==> config.mk <==
export PLATFORM = asap7
export DESIGN_NAME = vram_arbiter
export DESIGN_NICKNAME = d
export VERILOG_FILES = /design/src/rtl/video_pkg.sv /design/src/rtl/vram_tile_addr.sv /design/src/rtl/vram_arbiter.sv
export SDC_FILE = /design/constraint.sdc
export NUM_CORES = 1
export LEC_CHECK = 0
export BUFFER_PORTS_ARGS = -buffer_cell BUFx4_ASAP7_75t_R
export CORE_UTILIZATION = 32
export CORNER = BC
export CTS_BUF_LIST = BUFx16f_ASAP7_75t_R
export DETAILED_ROUTE_END_ITERATION = 8
export GPL_TIMING_DRIVEN = 0
export PLACE_DENSITY = 0.65
export SETUP_SLACK_MARGIN = 15.0
export SYNTH_ARGS = -nofsm -noshare
export SYNTH_HDL_FRONTEND = slang
export SYNTH_SLANG_ARGS = --single-unit
export TNS_END_PERCENT = 50
==> constraint.sdc <==
# times in ps, capacitances in fF
create_clock -name clk -period 300 [get_ports clk]
set_clock_uncertainty 10 [all_clocks]
set_input_delay 15 -clock clk [delete_from_list [all_inputs] [get_ports clk]]
set_output_delay 15 -clock clk [all_outputs]
set_load 5 [all_outputs]
==> src/rtl/video_pkg.sv <==
// Shared constants for the 80x60 tile fetch window and the VRAM arbiter state encoding.
`timescale 1ns/1ps
package video_pkg;

  localparam int FETCH_H_MIN   = -8;
  localparam int FETCH_H_MAX   = 631;
  localparam int FETCH_V_LINES = 480;
  localparam int TILES_PER_ROW = 80;
  localparam int TILE_SHIFT    = 3;

  typedef enum logic {
    ST_IDLE = 1'b0,
    ST_RESP = 1'b1
  } arb_state_t;

endpackage

==> src/rtl/vram_tile_addr.sv <==
// Combinational tile-map address for the current beam position:
// vbase + (vcntr >> 3) * 80 + ((hcntr + 8) >> 3), modulo 2^AW.
`timescale 1ns/1ps
module vram_tile_addr
  import video_pkg::*;
#(
  parameter int HSIZE = 10,
  parameter int VSIZE = 10,
  parameter int AW    = 16
) (
  input  logic [HSIZE-1:0] hcntr,
  input  logic [VSIZE-1:0] vcntr,
  input  logic [AW-1:0]    vbase,
  output logic [AW-1:0]    addr
);

  logic [HSIZE-1:0] hshift;
  logic [AW-1:0]    row;
  logic [AW-1:0]    col;

  // Biasing by +8 maps the first slot (hcntr = -8) onto column 0.
  assign hshift = hcntr + HSIZE'(-FETCH_H_MIN);
  assign row    = AW'(vcntr >> TILE_SHIFT);
  assign col    = AW'(hshift >> TILE_SHIFT);
  assign addr   = vbase + row * AW'(TILES_PER_ROW) + col;

endmodule

==> src/rtl/vram_arbiter.sv <==
// Single-port VRAM arbiter: video tile fetches pre-empt CPU accesses on slot cycles.
// Optional stall counter output enabled by defining VRAM_ARB_STATS_EN.
`timescale 1ns/1ps
module vram_arbiter
  import video_pkg::*;
#(
  parameter int            HSIZE = 10,
  parameter int            VSIZE = 10,
  parameter int            AW    = 16,
  parameter int            DW    = 8,
  parameter logic [AW-1:0] VBASE = '0
) (
  input  logic             clk,
  input  logic             rst_n,
  input  logic [HSIZE-1:0] hcntr,
  input  logic [VSIZE-1:0] vcntr,
  input  logic             vactive,
  input  logic             cpu_req,
  input  logic             cpu_we,
  input  logic [AW-1:0]    cpu_addr,
  input  logic [DW-1:0]    cpu_wdata,
  output logic             cpu_ack,
  output logic [DW-1:0]    cpu_rdata,
  output logic [AW-1:0]    mem_addr,
  output logic             mem_we,
  output logic [DW-1:0]    mem_wdata,
  input  logic [DW-1:0]    mem_rdata,
  output logic             vid_valid,
`ifdef VRAM_ARB_STATS_EN
  output logic [DW-1:0]    vid_data,
  output logic [15:0]      stall_cnt
`else
  output logic [DW-1:0]    vid_data
`endif
);

  arb_state_t    state;
  arb_state_t    state_nxt;
  logic          h_in_window;
  logic          vid_slot;
  logic          cpu_issue;
  logic [AW-1:0] vid_addr;

  vram_tile_addr #(
    .HSIZE (HSIZE),
    .VSIZE (VSIZE),
    .AW    (AW)
  ) u_tile_addr (
    .hcntr (hcntr),
    .vcntr (vcntr),
    .vbase (VBASE),
    .addr  (vid_addr)
  );

  // The counter wraps -160..-1 onto the top of its range, so the negative
  // part of the window is matched against the wrapped encoding.
  assign h_in_window = (int'(hcntr) <= FETCH_H_MAX) ||
                       (int'(hcntr) >= (1 << HSIZE) + FETCH_H_MIN);
  assign vid_slot    = vactive && (int'(vcntr) < FETCH_V_LINES) && h_in_window &&
                       (hcntr[TILE_SHIFT-1:0] == '0);
  assign cpu_issue   = (state == ST_IDLE) && cpu_req && !vid_slot;

  // NOTE: sequential state uses non-blocking assignments so every flop samples pre-edge values.
  always_ff @(posedge clk or negedge rst_n) begin
    if (!rst_n) state <= ST_IDLE;
    else        state <= state_nxt;
  end

  always_comb begin
    state_nxt = state;
    case (state)
      ST_IDLE: if (cpu_issue) state_nxt = ST_RESP;
      ST_RESP: state_nxt = ST_IDLE;
      default: state_nxt = ST_IDLE;
    endcase
  end

  // NOTE: every output gets a default first, so no path through this block can infer a latch.
  always_comb begin
    mem_addr  = '0;
    mem_we    = 1'b0;
    mem_wdata = '0;
    cpu_ack   = 1'b0;
    cpu_rdata = '0;
    if (vid_slot) begin
      mem_addr = vid_addr;
    end else if (cpu_issue) begin
      mem_addr  = cpu_addr;
      mem_we    = cpu_we;
      mem_wdata = cpu_wdata;
    end
    if (state == ST_RESP) begin
      cpu_ack   = 1'b1;
      cpu_rdata = mem_rdata;
    end
  end

  always_ff @(posedge clk or negedge rst_n) begin
    if (!rst_n) vid_valid <= 1'b0;
    else        vid_valid <= vid_slot;
  end

  // The VRAM output register already holds the fetched tile for exactly this cycle.
  assign vid_data = vid_valid ? mem_rdata : '0;

`ifdef VRAM_ARB_STATS_EN
  logic cpu_stall;
  assign cpu_stall = (state == ST_IDLE) && cpu_req && vid_slot;

  always_ff @(posedge clk or negedge rst_n) begin
    if (!rst_n)                                 stall_cnt <= '0;
    else if (cpu_stall && stall_cnt != 16'hFFFF) stall_cnt <= stall_cnt + 16'd1;
  end
`endif

endmodule

After elaboration in Yosys (flattened, before gate mapping)
Index checks and enable logic that the tools add are counted.
Widths: inputs -> output; s select.

cells by class
  add/sub/neg operators = 2
  $mul = 1
  $lt $le $gt $ge = 3
  multiplexer cells = 11
  bitwise logic cells = 1
  reductions and logical operators = 8

operator list
  operator               number
  $mux 16                2
  $mux 8                 4
  $add 14x7->15          1
  $add 10x4->10 const B  1
  $ge 10x10->1 const B   1
  $le 10x10->1 const B   1
  $lt 10x9->1 const B    1
  $mul 7x3->10 const B   1
  $logic_and 1x1->1      5
  $mux 1                 4
  $logic_not 3->1        1
  $pmux 1 s2             1
  $logic_not 1->1        1
  $logic_or 1x1->1       1
  $not 1->1              1

word-level totals
  bits in registers = 2
  input bits = 57

Longest topological paths before layout
Gate-level depths: netlist (run 1).

  depth in word-level cells = 8
  gate-level depth with buffers = 10
  gate-level depth less buffers = 9

Modules after synthesis
A second synthesis (run 1) with hierarchy kept.

unflattened totals
  cell total of the unflattened synthesis = 314
  area, all modules = 33.505 µm²

by module, submodules not included
  module          instances  cells an instance  area an instance (µm²)  sequential area each (µm²)
  vram_tile_addr  1          199                22.861                  0.000
  vram_arbiter    1          115                10.643                  0.758

Worst setup path after synthesis (run 1)
OpenSTA, ideal clock, no wires.

  kind = input to output
  from = input port vcntr[7]
  to = output port mem_addr[12]
  arrival = 263.9 ps
  required time = 275.0 ps
  setup slack = 11.1 ps
  cell stages on the path = 10
  path through = BUFx3 AND2x2 FAx1 INVx1 AND4x1 AO221x1 OA21x2 XNOR2x2 AND2x2 AO221x2

between the ends
  cells in the longest elaborated chain, start to end = 8

RTL lines
  what                                                   RTL line            RTL
  from (decl)                                            vram_arbiter.sv:16  input logic [VSIZE-1:0] vcntr,
  branches (longest 7 deep; another with $add 14x7->15)  n/a
  $mux 16 *                                              vram_arbiter.sv:85  if (vid_slot) begin
  to (decl)                                              vram_arbiter.sv:24  output logic [AW-1:0] mem_addr,

Every way passes the cells marked *.

Final worst setup path (run 1)
Same ends and word-level chain as after synthesis.

==> results of run 1 <==
-- cell families after synthesis --
| kind of cell | after synthesis | share of synthesized area |
|---|---|---|
| and+or+nand+nor | 65 | 0.362 |
| DFF | 2 | 0.0446 |
| adders and majority gates | 5 | 0.0515 |
| xor gates and xnor gates | 22 | 0.209 |
| buffers and inverters | 25 | 0.0995 |
| AOI/OAI and AO/OA | 32 | 0.231 |
| other | 1 | 0.00257 |
-- routing by layer --
metal | vias to the layer above | track usage | share of wire
M1 | 723 | - | -
M2 | 845 | 0.146 | 0.39
M3 | 114 | 0.118 | 0.41
M4 | 38 | 0.0394 | 0.14
M5 | 0 | 0.0259 | 0.062
M6 | 0 | 0 | 0
M7 | - | 0 | 0
-- tightest hold or removal path, cell delays in order --
cell and delay (ps):
BUFx2 10, BUFx2 12, BUFx4 16, BUFx2 14
-- synthesized netlist by cell type (5+ instances only) --
master | n | area (µm²)
XNOR2x2 | 8 | 1.28
AO21x1 | 10 | 0.875
XOR2x2 | 12 | 1.92
AND2x2 | 36 | 3.15
NAND2x1 | 5 | 0.437
BUFx3 | 6 | 0.525
AND4x1 | 11 | 1.12
INVx1 | 13 | 0.569
-- final timing paths --
check	start	endpoint	slack, ps	cells after the start
min in group clk	cpu_req	state	31	3
max in group asynchronous	rst_n	vid_valid	257	4
hold / removal	rst_n	state	11	4
hold reg to reg	state	state	85	3
setup / recovery	vcntr[7]	mem_addr[12]	25	11
setup reg to reg	state	state	152	3
-- repair_timing --
action	CTS	global route
hold buffers	3	0
endpoints found under the hold margin	2	0
pin swaps	4	8
gates resized for setup	2	8
setup endpoints to repair	3	3
setup buffers	2	6
-- layout make-up --
class / count / area, µm² / share of cell area
Buffer: 11 / 1.41 / 0.0466
Clock buffer: 3 / 0.962 / 0.0317
Inverter: 14 / 0.627 / 0.0207
Multi-Input combinational cell: 124 / 14.6 / 0.480
Sequential cell: 2 / 0.758 / 0.0250
Tap cell: 52 / 1.52 / 0.0500
Tie cell: 2 / 0.0875 / 0.00288
Timing Repair Buffer: 103 / 10.4 / 0.343
-- power breakdown --
part           switching, mW  leakage [nW]  internal [mW]
clock network         0.0137         0.978         0.0905
registers           0.000107         0.213        0.00711
logic                 0.0653          21.5         0.0938
total                 0.0791          22.7          0.191
-- state kept, by name, indices dropped and copies added (netlist names) --
signal	flops
state	1
vid_valid	1
==> flow_metrics.env, run 1 <==
export IMPL_synth_yosys_seq_area_share=0.0446
export IMPL_power_uw=271
export IMPL_ant_nets=0
export IMPL_grt_usage=0.0670
export IMPL_hold_violations=0
export IMPL_finalSetupTns_ps=0
export IMPL_synth_warnings=1
export IMPL_tritoncts="done"
export IMPL_crit_slowest_cell="FAx1"
export IMPL_wl_m3_um=194
export IMPL_syn_area_um2=17.0
export IMPL_dp_hpwl_um=413
export IMPL_power_density_nw_per_um2=8920
export IMPL_worst_slew_pin_slew_ps=45.2
export IMPL_grt_pass1_wl_um=754
export IMPL_ctsRootBufferMaster="BUFx16f"
export IMPL_crit_chain="BUFx12f -> AND2x4 -> FAx1 -> INVx1 -> AND4x1 -> AO221x1 -> OA21x2 -> XNOR2x2 -> AND2x2 -> AO221x2 -> BUFx6f"
export IMPL_via_count=1720
export IMPL_dp_cells=297
export IMPL_fin_cells=311
export IMPL_period_minus_slack_ps=275
export IMPL_timing_hold_ws_ps=11.2
export IMPL_vias_per_cell=5.53
export IMPL_worst_ir_drop_vdd_v=0.00286
export IMPL_status="finished clean"
export IMPL_min_period_over_period=0.916
export IMPL_port_buffers=92
export IMPL_wl_per_cell_um=1.51
export IMPL_synth_cells=152
export IMPL_relSlewSlack=0.859
export IMPL_hold_class="in2async"
export IMPL_firstDrtPassIters=2
export IMPL_num_io_pins=100
export IMPL_rows=26
export IMPL_route_m4_wl_um=64
export IMPL_required_ps=275
export IMPL_place_area_um2=28.0
export IMPL_path_class="in2out"
export IMPL_h_tree_depth=1
export IMPL_ys_ff_latch=2
export IMPL_setup_viol=0
export IMPL_synth_area_per_cell_um2=0.112
export IMPL_core_um2=50.8
export IMPL_rsz0062_at_grt="yes"
export IMPL_drt_first_iter_violations=30
export IMPL_antenna_cells=0
export IMPL_final_cell_mix="BUFx4, AND2x2, INVx1"
export IMPL_fin_util=0.597
export IMPL_fp_dieW_um=9.29
export IMPL_grt_remaining_overflow=0
export IMPL_end_kind="output port"
export IMPL_dieArea_um2=86.3
export IMPL_netlist_cell_type_count=37
export IMPL_nets=321
export IMPL_cts_buffers=3
export IMPL_final_common_cell="BUFx4"
export IMPL_area_delta_synth_final_pct=78.5
export IMPL_finalWirelength_um=470
export IMPL_synth_top_flop_cell="DFFASRHQNx1"
export IMPL_cap_viol_max_count=0
export IMPL_cp_arrival_ps=250
export IMPL_fmax_mhz=3640
export IMPL_start_util=0.335
export IMPL_worst_path_buf_inv=3
export IMPL_crit_family="compound AO/OA/AOI/OAI gates"
export IMPL_ctsLongestPathBuffers=2
export IMPL_leakagePower_nw=22.7
export IMPL_clk_latency_ps=26
export IMPL_layout_setup_ws_ps=25.3
export IMPL_drv_slew=0
export IMPL_m2_length_um=181
export IMPL_async_flop_share=1.00
export IMPL_grt_pass1_vias=1662
export IMPL_place_ws_ps=-13.7
export IMPL_die_h_um=9.29
export IMPL_startpoint_type="input port"
export IMPL_grt_max_degree=11
export IMPL_place_congestion=0.501
export IMPL_drc_errors=0
export IMPL_n_fill_cell=287
export IMPL_fin_area_um2=30.3
export IMPL_critical_path_max_fanout=5
export IMPL_clock_sinks=2
export IMPL_clk_pin_slew_ps=5
export IMPL_final_layout_size_suffix_gt1_frac=0.734
export IMPL_max_stage_delay_ps=37
Power figures use the tool's default switching activity.
==> run 2, diff against run 1 <==
Settings changed: CORE_ASPECT_RATIO set to 2, CTS_CLUSTER_SIZE set to 8.
==> flow_metrics.env, run 2 (same netlist as run 1, synthesis figures left out) <==
export IMPL_crit_chain="BUFx6f -> AND2x4 -> FAx1 -> INVx1 -> AND4x1 -> AO221x1 -> OA21x2 -> XNOR2x2 -> AND2x2 -> AO221x2 -> BUFx4f"
export IMPL_place_congestion=0.489
export IMPL_critPathCapture="mem_addr[12]"
export IMPL_relSlewSlack=0.857
export IMPL_final_cell_mix="BUFx4, AND2x2, INVx1"
export IMPL_cts_buffers=3
export IMPL_final_common_cell="BUFx4"
export IMPL_port_buffers=92
export IMPL_fmax_mhz=3580
export IMPL_dp_cells=319
export IMPL_hold_class="in2async"
export IMPL_seq_area_um2=0.758
export IMPL_clk_pin_slew_ps=5
export IMPL_max_stage_delay_ps=37
export IMPL_die_h_um=12.3
export IMPL_m2_length_um=147
export IMPL_hold_violations=0
export IMPL_layout_setup_ws_ps=20.8
export IMPL_clk_latency_ps=26
export IMPL_antenna_cells=0
export IMPL_cp_arrival_ps=254
export IMPL_drc_errors=0
export IMPL_num_io_pins=100
export IMPL_leakagePower_nw=22.1
export IMPL_top_regs="state (1), vid_valid (1)"
export IMPL_dieArea_um2=88.0
export IMPL_h_tree_depth=1
export IMPL_pwr_share_comb=0.583
export IMPL_status="finished clean"
export IMPL_startpoint_type="input port"
export IMPL_worst_ir_drop_vdd_v=0.00520
export IMPL_rsz0062_at_grt="yes"
export IMPL_fin_util=0.598
export IMPL_area_delta_synth_final_pct=78.3
export IMPL_grt_remaining_overflow=0
export IMPL_power_density_nw_per_um2=8890
export IMPL_route_m4_wl_um=51
export IMPL_pwr_share_seq=0.027
export IMPL_start_util=0.335
export IMPL_via_count=1708
export IMPL_period_minus_slack_ps=279
export IMPL_timing_hold_ws_ps=10.7
export IMPL_r2r_slack_ps=151
export IMPL_fin_cells=329
export IMPL_ctsRootBufferMaster="BUFx16f"
export IMPL_final_layout_size_suffix_gt1_frac=0.729
export IMPL_core_um2=50.7
export IMPL_cap_viol_max_count=0
export IMPL_n_fill_cell=300
export IMPL_p_clk_frac=0.390
export IMPL_min_period_over_period=0.931
export IMPL_reg2reg_to="state"
export IMPL_critical_path_startpoint="vcntr[7]"
export IMPL_drv_slew=0
export IMPL_wl_m3_um=262
export IMPL_required_ps=275
export IMPL_fp_dieW_um=7.15
export IMPL_grt_usage=0.0709
export IMPL_dp_hpwl_um=464
export IMPL_reg2reg_depth=3
export IMPL_ctsLongestPathBuffers=2
export IMPL_place_ws_ps=-13.1
export IMPL_clock_sinks=2
export IMPL_path_class="in2out"
export IMPL_wl_per_cell_um=1.54
export IMPL_rows=37
export IMPL_power_uw=269
export IMPL_grt_pass1_vias=1751
export IMPL_worst_slew_pin_slew_ps=45.7
export IMPL_swShare=0.298
export IMPL_rr_startpoint="state"
export IMPL_tritoncts="done"
export IMPL_ant_nets=0
export IMPL_crit_slowest_cell="FAx1"
export IMPL_setup_viol=0
export IMPL_drt_first_iter_violations=39
export IMPL_finalWirelength_um=506
export IMPL_grt_max_degree=11
export IMPL_multi_input_area_um2=14.6
export IMPL_critical_path_max_fanout=10
export IMPL_firstDrtPassIters=2
export IMPL_vias_per_cell=5.19
export IMPL_grt_pass1_wl_um=803
export IMPL_nets=317
export IMPL_end_kind="output port"
export IMPL_intPower_uw=189
export IMPL_p_sw_uw=80.2
## run 2: cell count changes in the layout (fill, tap and decap cells not counted)
cell,delta
BUFx3,-4
BUFx12f,-2
BUFx4f,+3
BUFx6f,-1
## run 2: through the flow
| step | setup TNS, ps | area (µm²) |
|---|---|---|
| 2_1_floorplan | 0 | 17.1 |
| 3_3_place_gp | -31.9 | 28.7 |
| 3_5_place_dp | -34.4 | 28.7 |
| 4_1_cts | 0 | 30.1 |
| 5_1_grt | 0 | 30.3 |
| 6_report | 0 | 30.3 |
## run 2: metal layers
layer,track usage,up-vias,part of all wire
M3,0.159,106,0.52
M4,0.0327,43,0.10
M1,-,714,-
M7,0,-,0
M5,0.0359,0,0.087
M6,0,0,0
M2,0.115,845,0.29
## run 2: how the worst min path moves through the flow
stage / from / slack [ps] / to
6_report: rst_n / 11 / state
5_1_grt: rst_n / 10 / state
4_1_cts: rst_n / 10 / state
3_5_place_dp: rst_n / 2 / state
3_3_place_gp: rst_n / 2 / vid_valid
2_1_floorplan: rst_n / -12 / state
## run 2: timing repair
| item | CTS | global route |
|---|---|---|
| hold endpoints to repair | 2 | 0 |
| setup buffers | 2 | 2 |
| endpoints found under the setup margin | 3 | 3 |
| hold buffers | 3 | 0 |
| pin swaps | 3 | 7 |
| resized for setup | 1 | 4 |
## run 2: critical path, delay by kind of cell
family                     cells  cell delay (ps)
AOI/OAI and AO/OA              3               67
xor gates and xnor gates       1               31
adders and majority gates      1               37
buffers and inverters          3               43
and+or+nand+nor                3               58
## run 2: cell type report
| cell class | instances | share of cell area |
|---|---|---|
| inverter | 14 | 0.0207 |
| timing repair buffer | 99 | 0.330 |
| buffer | 11 | 0.0380 |
| tap | 74 | 0.0712 |
| tie | 2 | 0.00289 |
| multi-input combinational | 124 | 0.481 |
| sequential | 2 | 0.0250 |
| clock buffer | 3 | 0.0317 |
## run 2: power groups by stage
stage | Combinational (mW) | Sequential [mW] | Clock [mW]
2_1_floorplan | 0.102 | 0.00727 | 0
4_1_cts | 0.156 | 0.00723 | 0.106
3_3_place_gp | 0.152 | 0.00730 | 0
6_report | 0.157 | 0.00722 | 0.105
3_5_place_dp | 0.153 | 0.00730 | 0
5_1_grt | 0.163 | 0.00724 | 0.107
==> run 3, diff against run 2 <==
Settings changed: CTS_CLUSTER_SIZE 8 to 25.
Clock period 300 ps to 295 ps, I/O delays scaled along.
==> flow_metrics.env, run 3 (same netlist as run 1, synthesis figures left out) <==
export IMPL_status="finished clean"
export IMPL_period_minus_slack_ps=276
export IMPL_drv_slew=0
export IMPL_top_layer_used="M5"
export IMPL_fmax_mhz=3620
export IMPL_hold_class="in2async"
export IMPL_grt_usage=0.0698
export IMPL_antenna_cells=0
export IMPL_port_buffers=92
export IMPL_vias_per_cell=5.14
export IMPL_hold_violations=0
export IMPL_top_regs="state (1), vid_valid (1)"
export IMPL_tritoncts="done"
export IMPL_place_congestion=0.515
export IMPL_relSlewSlack=0.860
export IMPL_rsz0062_at_grt="yes"
export IMPL_grt_pass1_vias=1826
export IMPL_p_clk_frac=0.385
export IMPL_place_area_um2=28.7
export IMPL_n_fill_cell=316
export IMPL_critPathCapture="mem_addr[11]"
export IMPL_fin_area_um2=30.9
export IMPL_min_period_over_period=0.937
export IMPL_via_count=1707
export IMPL_route_m4_wl_um=57
export IMPL_wl_per_cell_um=1.54
export IMPL_start_util=0.335
export IMPL_drc_errors=0
export IMPL_critical_path_max_fanout=6
export IMPL_firstDrtPassIters=2
export IMPL_intPower_uw=194
export IMPL_p_sw_uw=80.6
export IMPL_final_common_cell="BUFx4"
export IMPL_reg2reg_to="state"
export IMPL_core_um2=50.7
export IMPL_ant_nets=0
export IMPL_dp_hpwl_um=466
export IMPL_leakagePower_nw=22.6
export IMPL_dieArea_um2=88.0
export IMPL_pwr_share_seq=0.027
export IMPL_nets=320
export IMPL_worst_ir_drop_vdd_v=0.00689
export IMPL_setup_viol=0
export IMPL_clock_sinks=2
export IMPL_h_tree_depth=1
export IMPL_worst_slew_pin_slew_ps=44.9
export IMPL_required_ps=270
export IMPL_die_h_um=12.3
export IMPL_rr_startpoint="state"
export IMPL_path_class="in2out"
export IMPL_grt_remaining_overflow=0
export IMPL_cp_arrival_ps=252
export IMPL_reg2reg_depth=3
export IMPL_cts_buffers=3
export IMPL_end_kind="output port"
export IMPL_drt_first_iter_violations=8
export IMPL_num_io_pins=100
export IMPL_final_layout_size_suffix_gt1_frac=0.733
export IMPL_m2_length_um=151
export IMPL_critical_path_startpoint="vcntr[7]"
export IMPL_clk_pin_slew_ps=5
export IMPL_grt_pass1_wl_um=794
export IMPL_ctsRootBufferMaster="BUFx16f"
export IMPL_power_density_nw_per_um2=8900
export IMPL_r2r_slack_ps=145
export IMPL_cap_viol_max_count=0
export IMPL_finalSetupTns_ps=0
export IMPL_rows=37
export IMPL_ctsLongestPathBuffers=2
export IMPL_wl_m3_um=270
export IMPL_startpoint_type="input port"
export IMPL_finalWirelength_um=512
export IMPL_area_delta_synth_final_pct=81.6
export IMPL_swShare=0.293
export IMPL_pwr_share_comb=0.588
export IMPL_final_cell_mix="BUFx4, AND2x2, INVx1"
export IMPL_clk_latency_ps=26
export IMPL_fp_dieW_um=7.15
export IMPL_grt_max_degree=11
-- run 3: changes by cell type in the layout (fill, tap and decap cells not counted) --
| cell | change |
|---|---|
| BUFx4f | -4 |
| BUFx3 | +3 |
| BUFx12f | +2 |
| BUFx4 | +1 |
| BUFx6f | +1 |
-- run 3: how the worst min path moves through the flow --
stage	start	to	slack (ps)
after floorplan	rst_n	state	-12
after global routing	rst_n	vid_valid	11
final	rst_n	vid_valid	11
after CTS	rst_n	vid_valid	10
after detailed placement	rst_n	state	2
after global placement	rst_n	vid_valid	2
-- run 3: worst max-delay path, cell delays in order --
cell and delay (ps):
BUFx12f 10, AND2x4 15, FAx1 38, INVx1 14, AND4x1 25, AO221x1 25
OA21x2 19, XNOR2x2 31, AND4x1 16, AO221x2 26, BUFx6f 14
-- run 3: stage by stage --
stage | hold WS, ps | util | power (mW) | setup slack [ps] | std cells
final | 10.7 | 0.609 | 0.275 | 18.7 | 332
after global routing | 10.6 | 0.609 | 0.283 | 11.4 | 332
after CTS | 10.0 | 0.594 | 0.272 | 12.6 | 327
after detailed placement | 1.83 | 0.567 | 0.163 | -13.4 | 319
after global placement | 1.81 | 0.567 | 0.163 | -13.2 | 319
after floorplan | -12.2 | - | 0.112 | 15.2 | 153
-- run 3: cell type report --
| cell class | count | area (µm²) | share of cell area |
|---|---|---|---|
| sequential | 2 | 0.758 | 0.0246 |
| multi-input combinational | 124 | 14.6 | 0.472 |
| tap | 74 | 2.16 | 0.0699 |
| timing repair buffer | 102 | 10.3 | 0.334 |
| clock buffer | 3 | 0.962 | 0.0312 |
| buffer | 11 | 1.41 | 0.0458 |
| tie | 2 | 0.0875 | 0.00283 |
| inverter | 14 | 0.627 | 0.0203 |
-- run 3: metal layers --
metal | vias up | GRT usage
M1 | 720 | -
M2 | 840 | 0.113
M3 | 109 | 0.164
M4 | 38 | 0.0284
M5 | 0 | 0.0289
M6 | 0 | 0
M7 | - | 0
-- run 3: power by group through the flow --
stage          Combinational [mW]  Clock [mW]  Sequential, mW
6_report                    0.162       0.106         0.00734
5_1_grt                     0.167       0.108         0.00736
4_1_cts                     0.159       0.106         0.00734
3_5_place_dp                0.156           0         0.00741
3_3_place_gp                0.155           0         0.00741
2_1_floorplan               0.104           0         0.00740
-- run 3: what timing repair did --
action,CTS,global route
setup buffers,2,5
gates cloned,0,0
hold buffers,3,0
endpoints found under the hold margin,2,0
resized for setup,1,6
pin swaps,3,7
setup endpoints to repair,3,3
